--- config.mk ---
export PLATFORM = ihp-sg13g2
export DESIGN_NAME = muldiv_seq
export DESIGN_NICKNAME = d
export VERILOG_FILES = /design/src/rtl/muldiv_seq.sv
export SDC_FILE = /design/constraint.sdc
export NUM_CORES = 1
export LEC_CHECK = 0
export BUFFER_PORTS_ARGS = -buffer_cell sg13g2_buf_2
export CORE_ASPECT_RATIO = 1.4
export CORE_MARGIN = 20
export CORE_UTILIZATION = 35
export CTS_CLUSTER_SIZE = 7
export DETAILED_ROUTE_END_ITERATION = 10
export PLACE_DENSITY = 0.5
export SYNTH_ARGS = -nofsm -noshare
export SYNTH_HDL_FRONTEND = slang
export SYNTH_SLANG_ARGS = --single-unit
--- constraint.sdc ---
create_clock -name i_clk -period 2.6 [get_ports i_clk]
set_clock_uncertainty 0.2 [all_clocks]
set_input_delay 0.26 -clock i_clk [delete_from_list [all_inputs] [get_ports i_clk]]
set_output_delay 0.26 -clock i_clk [all_outputs]
set_load 0.05 [all_outputs]
--- src/rtl/muldiv_seq.sv ---
// muldiv_seq: iterative signed multiply / divide sequencer that produces the HI/LO
// results for the multicycle CPU's mult/div instructions. One radix-2
// shift/add-subtract datapath serves both operations. It takes WIDTH iterations,
// with a load cycle before them and a sign-fix cycle after them.
//
// Optional feature: define MULDIV_UNSIGNED_EN to add i_op_unsigned (multu/divu).
// When the macro is undefined, every operation is signed and the port is absent.
//
// Ports:
//   i_clk          system clock, rising edge
//   i_reset        synchronous, active-high reset
//   i_start        request pulse, sampled only in IDLE
//   i_op           0 = multiply, 1 = divide
//   i_op_unsigned  (MULDIV_UNSIGNED_EN only) treat operands as unsigned
//   i_a_in         multiplicand / dividend
//   i_b_in         multiplier / divisor
//   o_busy         high whenever the FSM is not in IDLE
//   o_done         single-cycle completion pulse
//   o_div_zero     divide-by-zero flag, held until the next accepted start
//   o_hi_out       product high half / remainder
//   o_lo_out       product low half / quotient
//
// state | meaning
// IDLE  | waiting for start
// LOAD  | form magnitudes and result signs, clear accumulator
// ITER  | one shift-add / restoring shift-subtract step per cycle
// FIX   | apply sign correction, write HI/LO
// DONE  | done pulse, then return to IDLE
module muldiv_seq #(
  parameter int WIDTH = 32
) (
  input  logic             i_clk,
  input  logic             i_reset,
  input  logic             i_start,
  input  logic             i_op,
`ifdef MULDIV_UNSIGNED_EN
  input  logic             i_op_unsigned,
`endif
  input  logic [WIDTH-1:0] i_a_in,
  input  logic [WIDTH-1:0] i_b_in,
  output logic             o_busy,
  output logic             o_done,
  output logic             o_div_zero,
  output logic [WIDTH-1:0] o_hi_out,
  output logic [WIDTH-1:0] o_lo_out
);

  localparam int CW = (WIDTH > 1) ? $clog2(WIDTH) : 1;
  localparam logic [CW-1:0] LAST_ITER = CW'(WIDTH - 1);

  typedef enum logic [2:0] {
    S_IDLE,
    S_LOAD,
    S_ITER,
    S_FIX,
    S_DONE
  } state_t;

  state_t            r_state;
  logic [WIDTH-1:0]  r_a;
  logic [WIDTH-1:0]  r_b;
  logic              r_op;
  logic              r_uns;
  logic [WIDTH-1:0]  r_m;        // multiplicand / divisor magnitude
  logic [WIDTH-1:0]  r_q;        // multiplier shifting out / quotient shifting in
  logic [WIDTH:0]    r_acc;      // partial product high half / partial remainder
  logic              r_neg_lo;
  logic              r_neg_hi;
  logic [CW-1:0]     r_cnt;
  logic              r_busy;
  logic              r_done;
  logic              r_div_zero;
  logic [WIDTH-1:0]  r_hi;
  logic [WIDTH-1:0]  r_lo;

  logic              w_start_uns;
  logic              w_sa;
  logic              w_sb;
  logic [WIDTH-1:0]  w_mag_a;
  logic [WIDTH-1:0]  w_mag_b;
  logic              w_b_zero;
  logic [WIDTH:0]    w_rem_shift;
  logic [WIDTH:0]    w_opa;
  logic [WIDTH:0]    w_opb;
  logic [WIDTH+1:0]  w_sum;
  logic              w_no_borrow;
  logic [WIDTH:0]    w_mul_t;
  logic [WIDTH:0]    w_acc_next;
  logic [WIDTH-1:0]  w_q_next;
  logic [2*WIDTH-1:0] w_prod;
  logic [2*WIDTH-1:0] w_prod_fix;
  logic [WIDTH-1:0]  w_quo_fix;
  logic [WIDTH-1:0]  w_rem_fix;

`ifdef MULDIV_UNSIGNED_EN
  assign w_start_uns = i_op_unsigned;
`else
  assign w_start_uns = 1'b0;
`endif

  assign w_sa     = r_a[WIDTH-1] & ~r_uns;
  assign w_sb     = r_b[WIDTH-1] & ~r_uns;
  // Negating -2^(W-1) gives 2^(W-1), and that value still fits as an unsigned magnitude.
  assign w_mag_a  = w_sa ? (~r_a + 1'b1) : r_a;
  assign w_mag_b  = w_sb ? (~r_b + 1'b1) : r_b;
  assign w_b_zero = (r_b == '0);

  // Shared adder. A multiply adds the multiplicand to the accumulator. A divide
  // subtracts the divisor from the shifted remainder. The subtraction is done as
  // a + ~b + 1, so a carry out of the top bit means no borrow, which means the
  // trial subtraction succeeded.
  assign w_rem_shift = {r_acc[WIDTH-1:0], r_q[WIDTH-1]};
  assign w_opa       = r_op ? w_rem_shift : r_acc;
  assign w_opb       = r_op ? ~{1'b0, r_m} : {1'b0, r_m};
  assign w_sum       = {1'b0, w_opa} + {1'b0, w_opb} + {{(WIDTH+1){1'b0}}, r_op};
  assign w_no_borrow = w_sum[WIDTH+1];

  assign w_mul_t    = r_q[0] ? w_sum[WIDTH:0] : r_acc;
  assign w_acc_next = r_op ? (w_no_borrow ? w_sum[WIDTH:0] : w_rem_shift)
                           : {1'b0, w_mul_t[WIDTH:1]};
  assign w_q_next   = r_op ? {r_q[WIDTH-2:0], w_no_borrow}
                           : {w_mul_t[0], r_q[WIDTH-1:1]};

  assign w_prod     = {r_acc[WIDTH-1:0], r_q};
  assign w_prod_fix = r_neg_hi ? (~w_prod + 1'b1) : w_prod;
  assign w_quo_fix  = r_neg_lo ? (~r_q + 1'b1) : r_q;
  assign w_rem_fix  = r_neg_hi ? (~r_acc[WIDTH-1:0] + 1'b1) : r_acc[WIDTH-1:0];

  always_ff @(posedge i_clk) begin
    if (i_reset) begin
      r_state    <= S_IDLE;
      r_a        <= '0;
      r_b        <= '0;
      r_op       <= 1'b0;
      r_uns      <= 1'b0;
      r_m        <= '0;
      r_q        <= '0;
      r_acc      <= '0;
      r_neg_lo   <= 1'b0;
      r_neg_hi   <= 1'b0;
      r_cnt      <= '0;
      r_busy     <= 1'b0;
      r_done     <= 1'b0;
      r_div_zero <= 1'b0;
      r_hi       <= '0;
      r_lo       <= '0;
    end else begin
      case (r_state)
        S_IDLE: begin
          r_done <= 1'b0;
          if (i_start) begin
            r_a        <= i_a_in;
            r_b        <= i_b_in;
            r_op       <= i_op;
            r_uns      <= w_start_uns;
            r_busy     <= 1'b1;
            r_div_zero <= 1'b0;
            r_state    <= S_LOAD;
          end
        end
        S_LOAD: begin
          r_m      <= r_op ? w_mag_b : w_mag_a;
          r_q      <= r_op ? w_mag_a : w_mag_b;
          r_acc    <= '0;
          r_cnt    <= '0;
          r_neg_lo <= w_sa ^ w_sb;
          // The remainder follows the sign of the dividend. The product uses one sign for both halves.
          r_neg_hi <= r_op ? w_sa : (w_sa ^ w_sb);
          if (r_op && w_b_zero) begin
            r_div_zero <= 1'b1;
            r_done     <= 1'b1;
            r_state    <= S_DONE;
          end else begin
            r_state <= S_ITER;
          end
        end
        S_ITER: begin
          r_acc <= w_acc_next;
          r_q   <= w_q_next;
          r_cnt <= r_cnt + 1'b1;
          if (r_cnt == LAST_ITER) begin
            r_state <= S_FIX;
          end
        end
        S_FIX: begin
          if (r_op) begin
            r_hi <= w_rem_fix;
            r_lo <= w_quo_fix;
          end else begin
            r_hi <= w_prod_fix[2*WIDTH-1:WIDTH];
            r_lo <= w_prod_fix[WIDTH-1:0];
          end
          r_done  <= 1'b1;
          r_state <= S_DONE;
        end
        S_DONE: begin
          r_done  <= 1'b0;
          r_busy  <= 1'b0;
          r_state <= S_IDLE;
        end
        default: begin
          r_state <= S_IDLE;
        end
      endcase
    end
  end

  assign o_busy     = r_busy;
  assign o_done     = r_done;
  assign o_div_zero = r_div_zero;
  assign o_hi_out   = r_hi;
  assign o_lo_out   = r_lo;

endmodule

==> load_flow_metrics.sql, run 1 <==
INSERT INTO impl_metrics (metric_group, metric, value, unit) VALUES
('outcome', 'run_status', 'finished clean', ''),
('timing', 'setup_viol', '0', ''),
('route', 'metal4_wirelength', '6730', 'um'),
('power_and_ir_drop', 'seqPwrFrac', '47.8', '%'),
('synth', 'ys_ff_latch', '239', ''),
('power_and_ir_drop', 'intPower', '8650', 'uW'),
('synth', 'ys_types', '42', ''),
('power_and_ir_drop', 'ir_drop', '5.36', 'mV'),
('route', 'finalWirelength', '95600', 'um'),
('critical_path', 'worst-path-buf-inv', '5', ''),
('critical_path', 'slowest_delay', '0.21', 'ns'),
('floorplan', 'ios', '135', ''),
('clocking', 'clock-root-buffer', 'buf_16', ''),
('critical_path', 'critical_path.max_fanout', '8', ''),
('global_route', 'global_route_wire_length_before_repair', '140000', 'um'),
('synth', 'ys.flop_type', 'dfrbpq_1', ''),
('clocking', 'clk_transition_reported_paths', '0.03', 'ns'),
('clocking', 'h-tree-depth', '3', ''),
('timing', 'period_minus_slack', '2.52', 'ns'),
('synth', 'ys_seq_area_share', '33.4', '%'),
('critical_path', 'arrival', '2.46', 'ns'),
('clocking', 'numCtsBuffers', '44', ''),
('power_and_ir_drop', 'comb_power_share', '15.3', '%'),
('power_and_ir_drop', 'power_leakage', '3.75', 'uW'),
('power_and_ir_drop', 'netSwitchingPower', '2430', 'uW'),
('floorplan', 'dieWidth', '308', 'um'),
('route', 'routed_via_density', '6.13', ''),
('critical_path', 'cp_slowest_cell', 'dfrbpq_2', ''),
('critical_path', 'reg2reg_depth', '16', ''),
('clocking', 'clock_tree.buffer_depth', '3', ''),
('layout', 'syn_to_final_growth', '19.6', '%'),
('worst_hold_path', 'worst_hold_path.num_cells', '2', ''),
('route', 'detailed_routed_wire_length_on_metal3', '35600', 'um'),
('timing', 'drv_fanout', '0', ''),
('route', 'detailroute.via_count', '19800', ''),
('clocking', 'cts.sinks', '239', ''),
('timing', 'slew_violations', '0', ''),
('critical_path', 'worst_setup_path_start_kind', 'flop', ''),
('critical_path', 'critical_path.reg2reg.startpoint', 'r_op$_SDFFE_PP0P_', ''),
('route', 'drc_marker_count_from_the_first_detailed_route_iteration', '1329', ''),
('place', 'place.gp.congestion', '0.514', ''),
('critical_path', 'critical_path_required', '2.54', 'ns'),
('worst_hold_path', 'hold_path_startpoint', 'o_hi_out[8]$_SDFFE_PP0P_', ''),
('timing', 'timing_worst_slew_pin_value', '0.443', 'ns'),
('floorplan', 'effective_utilization_at_floorplan', '35.5', '%'),
('route', 'drt_pass1_iterations', '5', ''),
('place', 'place_area', '37800', 'um^2'),
('floorplan', 'dieArea', '127000', 'um^2'),
('timing', 'final_min_period_over_clock_period', '96.9', '%'),
('power_and_ir_drop', 'total_power', '11100', 'uW'),
('critical_path', 'setup.worst_path.end_class', 'flop', ''),
('power_and_ir_drop', 'power_density', '264', 'nW/um^2'),
('timing', 'timing.max_slew.rel_slack', '82.3', '%'),
('power_and_ir_drop', 'swShare', '21.9', '%'),
('layout', 'fillers', '6288', ''),
('clocking', 'insertion_delay', '0.28', 'ns'),
('route', 'remaining_drc_errors', '0', ''),
('synth', 'syn-instance-count', '2628', ''),
('flow_run', 'maxCapViolations', '0', ''),
('layout', 'final_util', '42.4', '%'),
('layout', 'mostFrequentLayoutCells', 'buf_1, nand2_1, o21ai_1', ''),
('floorplan', 'die_height', '415', 'um'),
('timing', 'rsz0062_at_grt', 'yes', ''),
('power_and_ir_drop', 'power.clock.fraction', '36.9', '%'),
('global_route', 'global_route.overflow_total', '0', ''),
('timing', 'hold_violations', '0', ''),
('layout', 'antenna_fix_cells', '0', ''),
('synth', 'synth-warning-count', '1', ''),
('place', 'buffer_ports.inserted', '134', ''),
('route', 'final_antenna_net_count', '0', ''),
('worst_hold_path', 'hold_path_class', 'flop to flop', '');
-- worst max-delay path by stage --
stage                           start  slack [ns]  depth (start not counted)                      to
floorplan           r_op$_SDFFE_PP0P_        0.27                         18  r_acc[15]$_SDFFE_PP0P_
global placement    r_op$_SDFFE_PP0P_        0.03                         15  r_acc[15]$_SDFFE_PP0P_
detailed placement  r_op$_SDFFE_PP0P_       -0.04                         15  r_acc[24]$_SDFFE_PP0P_
CTS                 r_op$_SDFFE_PP0P_      0.0007                         16   r_acc[2]$_SDFFE_PP0P_
global route        r_op$_SDFFE_PP0P_       -0.09                         14  r_acc[26]$_SDFFE_PP0P_
finish              r_op$_SDFFE_PP0P_        0.08                         16  r_acc[23]$_SDFFE_PP0P_
-- kinds of logic after synthesis --
family | Yosys count | synth area share (%)
simple gates | 1036 | 24.8
compound gates | 644 | 18.3
xor+xnor | 204 | 8.45
buf+inv | 417 | 10.6
mux | 87 | 4.51
other cells | 1 | 0.0207
flops | 239 | 33.4
-- layout make-up --
class | instances | area, um^2 | area share [%]
clock inverters | 1 | 5.44 | 0.0130
multi-input cells | 1971 | 19800 | 47.2
clock buffers | 50 | 2270 | 5.41
flip-flops and latches | 239 | 11700 | 27.9
repair buffers | 652 | 6000 | 14.3
inverters | 74 | 434 | 1.03
tie cells | 239 | 1730 | 4.14
-- per-stage QoR --
step                hold WS, ns  setup slack, ns  instances  setup TNS, ns
floorplan                0.0776            0.273       2866              0
global placement         0.0855           0.0348       3060              0
detailed placement       0.0873          -0.0350       3060         -0.204
CTS                      0.0263         0.000723       3176              0
global route             0.0523          -0.0942       3226         -0.901
finish                   0.0893           0.0814       3226              0
-- cell usage after synthesis, types with 72 or more instances --
library cell	count	area, um^2
xor2_1	74	1070
inv_1	72	392
a21oi_1	239	2170
dfrbpq_1	239	11700
nor3_1	77	699
buf_1	203	1470
nor2_1	238	1730
xnor2_1	130	1890
buf_2	83	753
a22oi_1	73	792
o21ai_1	242	2200
mux2_1	86	1560
nand2_1	363	2630
-- what timing repair did --
action | 4_1_cts | 5_1_grt
hold endpoints to repair | 64 | 0
pin swaps | 1 | 59
setup buffers | 1 | 52
gates resized for setup | 3 | 71
hold buffers | 64 | 0
endpoints found under the setup margin | 15 | 49
-- sequential cells by signal (all words and copies together) (netlist names) --
signal / flops
o_hi_out: 32
r_state: 3
r_acc: 33
r_q: 32
o_done: 1
r_neg_hi: 1
r_m: 32
r_b: 32
r_a: 32
o_busy: 1
r_neg_lo: 1
r_cnt: 5
r_op: 1
o_div_zero: 1
o_lo_out: 32
-- layer usage --
metal / share of wire [%] / vias to the layer above / global-route usage, %
Metal4: 7.0 / 6 / 0.722
Metal5: 0.076 / - / 0
Metal3: 37 / 718 / 12.8
Metal1: - / 9955 / -
Metal2: 56 / 9085 / 26.3
-- tightest hold or removal path: stages, from the launching register on --
cell      delay [ns]
dfrbpq_1        0.17
nand2_1         0.03
a21oi_1         0.05
-- power by group through the flow --
stage                     Combinational, uW  Clock [uW]  Sequential (uW)
after floorplan                        1200           0             5290
after global placement                 1560           0             5340
after detailed placement               1580           0             5340
after CTS                              1650        4140             5300
after global routing                   1870        4280             5320
final                                  1700        4090             5300
Power figures use the tool's default switching activity.
==> run 2: changes to the inputs <==
- CORE_MARGIN: 20 -> 25
- GPL_ROUTABILITY_DRIVEN: default -> 0
==> run 2 against run 1 <==
Effect of this change: count of clock-buffer cells in the layout unchanged; register-to-register slack worse by 0.07 ns; critical path depth is 1 lower; clock power about the same; non-clock buffer count is 11 lower; sequential share of layout area increased by 0.18 points; largest cell class unchanged.
==> load_flow_metrics.sql, run 2 (synthesis gave the netlist of run 1 again) <==
INSERT INTO impl_metrics (metric_group, metric, value, unit) VALUES
('route', 'metal4_wirelength', '6160', 'um'),
('floorplan', 'coreArea', '98900', 'um^2'),
('layout', 'largest_reg_flops', '33', ''),
('clocking', 'tritoncts', 'done', ''),
('timing', 'timing_worst_slew_pin_value', '0.461', 'ns'),
('floorplan', 'effective_utilization_at_floorplan', '35.5', '%'),
('power_and_ir_drop', 'power.clock.fraction', '37.0', '%'),
('route', 'remaining_drc_errors', '0', ''),
('critical_path', 'arrival', '2.55', 'ns'),
('route', 'detailed_routed_wire_length_on_metal3', '35900', 'um'),
('floorplan', 'row_count', '98', ''),
('layout', 'post_layout_nonfiller_instances', '3215', ''),
('route', 'metal2_length', '54300', 'um'),
('timing', 'hold_violations', '0', ''),
('clocking', 'cts.sinks', '239', ''),
('power_and_ir_drop', 'power_density', '266', 'nW/um^2'),
('global_route', 'globalRouteTotalUtil', '9.16', '%'),
('critical_path', 'worst_setup_path_start_kind', 'flop', ''),
('critical_path', 'critical_path_class', 'flop to flop', ''),
('layout', 'layout-drive-gt1-share', '9.08', '%'),
('timing', 'period_minus_slack', '2.59', 'ns'),
('floorplan', 'ios', '135', ''),
('layout', 'num-nets-final', '3278', ''),
('layout', 'antenna_fix_cells', '0', ''),
('power_and_ir_drop', 'intPower', '8640', 'uW'),
('floorplan', 'dieArea', '135000', 'um^2'),
('clocking', 'clk_transition_reported_paths', '0.02', 'ns'),
('timing', 'final_min_period_over_clock_period', '99.5', '%'),
('critical_path', 'reg2reg_depth', '15', ''),
('clocking', 'clock_tree.buffer_depth', '3', ''),
('critical_path', 'critical_path.reg2reg.startpoint', 'r_op$_SDFFE_PP0P_', ''),
('global_route', 'grt_pass1_vias', '18900', ''),
('global_route', 'grt_start_max_net_pins', '9', ''),
('layout', 'largest_register', 'r_acc', ''),
('power_and_ir_drop', 'netSwitchingPower', '2440', 'uW'),
('critical_path', 'critical_path_required', '2.56', 'ns'),
('place', 'buffer_ports.inserted', '134', ''),
('route', 'routed_via_density', '6.10', ''),
('critical_path', 'critical_path.max_fanout', '8', ''),
('layout', 'fillers', '6320', ''),
('floorplan', 'dieWidth', '318', 'um'),
('timing', 'setup_viol', '0', ''),
('flow_run', 'maxCapViolations', '0', ''),
('layout', 'multi_input_area', '19700', 'um^2'),
('worst_hold_path', 'hold_path_startpoint', 'o_hi_out[7]$_SDFFE_PP0P_', ''),
('timing', 'timing.max_slew.rel_slack', '81.6', '%'),
('outcome', 'run_status', 'finished clean', ''),
('floorplan', 'die_height', '425', 'um'),
('floorplan', 'num_tap_cells', '0', ''),
('timing', 'drv_fanout', '0', ''),
('clocking', 'clock-root-buffer', 'buf_16', ''),
('power_and_ir_drop', 'seqPwrFrac', '47.9', '%'),
('global_route', 'global_route_wire_length_before_repair', '142000', 'um'),
('place', 'place_area', '37900', 'um^2'),
('route', 'routedWlPerCell', '30.0', 'um'),
('route', 'finalWirelength', '96400', 'um'),
('critical_path', 'worst-r2r-setup-slack', '0.01', 'ns'),
('power_and_ir_drop', 'ir_drop', '8.64', 'mV'),
('timing', 'slew_violations', '0', ''),
('place', 'place_inst', '3066', ''),
('layout', 'layout_commonest_cell', 'buf_1', ''),
('layout', 'final_design_area_no_fill', '41700', 'um^2'),
('power_and_ir_drop', 'swShare', '22.0', '%'),
('worst_hold_path', 'hold-path-endpoint', 'o_hi_out[7]$_SDFFE_PP0P_', ''),
('critical_path', 'worstReg2RegEnd', 'r_acc[30]$_SDFFE_PP0P_', ''),
('layout', 'layout.area.seq', '11700', 'um^2'),
('timing', 'max_freq', '386', 'MHz'),
('layout', 'mostFrequentLayoutCells', 'buf_1, nand2_1, o21ai_1', ''),
('layout', 'syn_to_final_growth', '18.8', '%'),
('route', 'highest_metal_layer_with_signal_wires', 'Metal5', ''),
('route', 'drc_marker_count_from_the_first_detailed_route_iteration', '1383', ''),
('power_and_ir_drop', 'comb_power_share', '15.1', '%'),
('route', 'drt_pass1_iterations', '5', ''),
('global_route', 'grt_antenna_before_repair', '0', ''),
('place', 'dp_hpwl', '80000', 'um'),
('clocking', 'insertion_delay', '0.28', 'ns'),
('route', 'detailroute.via_count', '19600', ''),
('clocking', 'h-tree-depth', '3', ''),
('worst_hold_path', 'hold_path_class', 'flop to flop', ''),
('route', 'final_antenna_net_count', '0', ''),
('global_route', 'global_route.overflow_total', '0', ''),
('power_and_ir_drop', 'power_leakage', '3.76', 'uW'),
('worst_hold_path', 'worst_hold_path.num_cells', '2', ''),
('timing', 'rsz0062_at_grt', 'yes', ''),
('critical_path', 'setup.worst_path.end_class', 'flop', ''),
('clocking', 'numCtsBuffers', '44', '');
[run 2: layer usage]
layer   vias to the layer above  track usage [%]
Metal4                       10            0.615
Metal3                      706             12.2
Metal1                     9941                -
Metal2                     8943             25.3
Metal5                        -                0
[run 2: area by class of cell]
type                       count  area share [%]
clock buffer                  50            5.44
multi-input combinational   1971            47.3
timing repair buffer         641            13.9
inverter                      74            1.00
tie                          239            4.16
sequential                   239            28.1
clock inverter                 1          0.0131
[run 2: worst max-delay path by stage]
stage                 startpoint                      to  slack [ns]  depth (start not counted)
2_1_floorplan  r_op$_SDFFE_PP0P_  r_acc[15]$_SDFFE_PP0P_        0.27                         18
4_1_cts        r_op$_SDFFE_PP0P_  r_acc[30]$_SDFFE_PP0P_     0.00006                         15
6_report       r_op$_SDFFE_PP0P_  r_acc[30]$_SDFFE_PP0P_        0.01                         15
3_5_place_dp   r_op$_SDFFE_PP0P_  r_acc[20]$_SDFFE_PP0P_       -0.08                         15
3_3_place_gp   r_op$_SDFFE_PP0P_  r_acc[20]$_SDFFE_PP0P_       -0.05                         15
5_1_grt        r_op$_SDFFE_PP0P_  r_acc[30]$_SDFFE_PP0P_       -0.12                         15
[run 2: per-stage QoR]
stage	total power [uW]	hold WS, ns	setup WS, ns	utilization [%]	setup TNS [ns]
CTS	11100	0.0615	0.0000551	41.8	0
global placement	6900	0.0834	-0.0511	38.3	-0.0892
finish	11100	0.0894	0.0124	42.1	0
global route	11500	0.0697	-0.119	42.1	-1.39
detailed placement	6920	0.0885	-0.0830	38.3	-0.553
floorplan	6490	0.0776	0.273	-	0
[run 2: timing repair]
item	CTS	global route
endpoints found under the setup margin	23	52
setup buffers	8	25
gates resized for setup	6	36
hold buffers	65	0
pin swaps	12	54
hold endpoints to repair	68	0
[run 2: power groups by stage]
stage / Sequential, uW / Clock [uW] / Combinational (uW)
2_1_floorplan: 5290 / 0 / 1200
3_3_place_gp: 5340 / 0 / 1560
3_5_place_dp: 5350 / 0 / 1570
4_1_cts: 5310 / 4150 / 1640
5_1_grt: 5320 / 4290 / 1850
6_report: 5310 / 4110 / 1670
[run 2: worst max-delay path, stage by stage, from the launching register on]
cell and delay (ns):
dfrbpq_2 0.19, buf_8 0.09, buf_4 0.11, buf_1 0.09, o21ai_1 0.11, xnor2_1 0.11, nand3b_1 0.16, a221oi_1 0.22
buf_2 0.16, and2_1 0.12, a221oi_1 0.12, buf_1 0.10, a221oi_1 0.22, mux2_1 0.22, a221oi_1 0.15, a21o_1 0.10
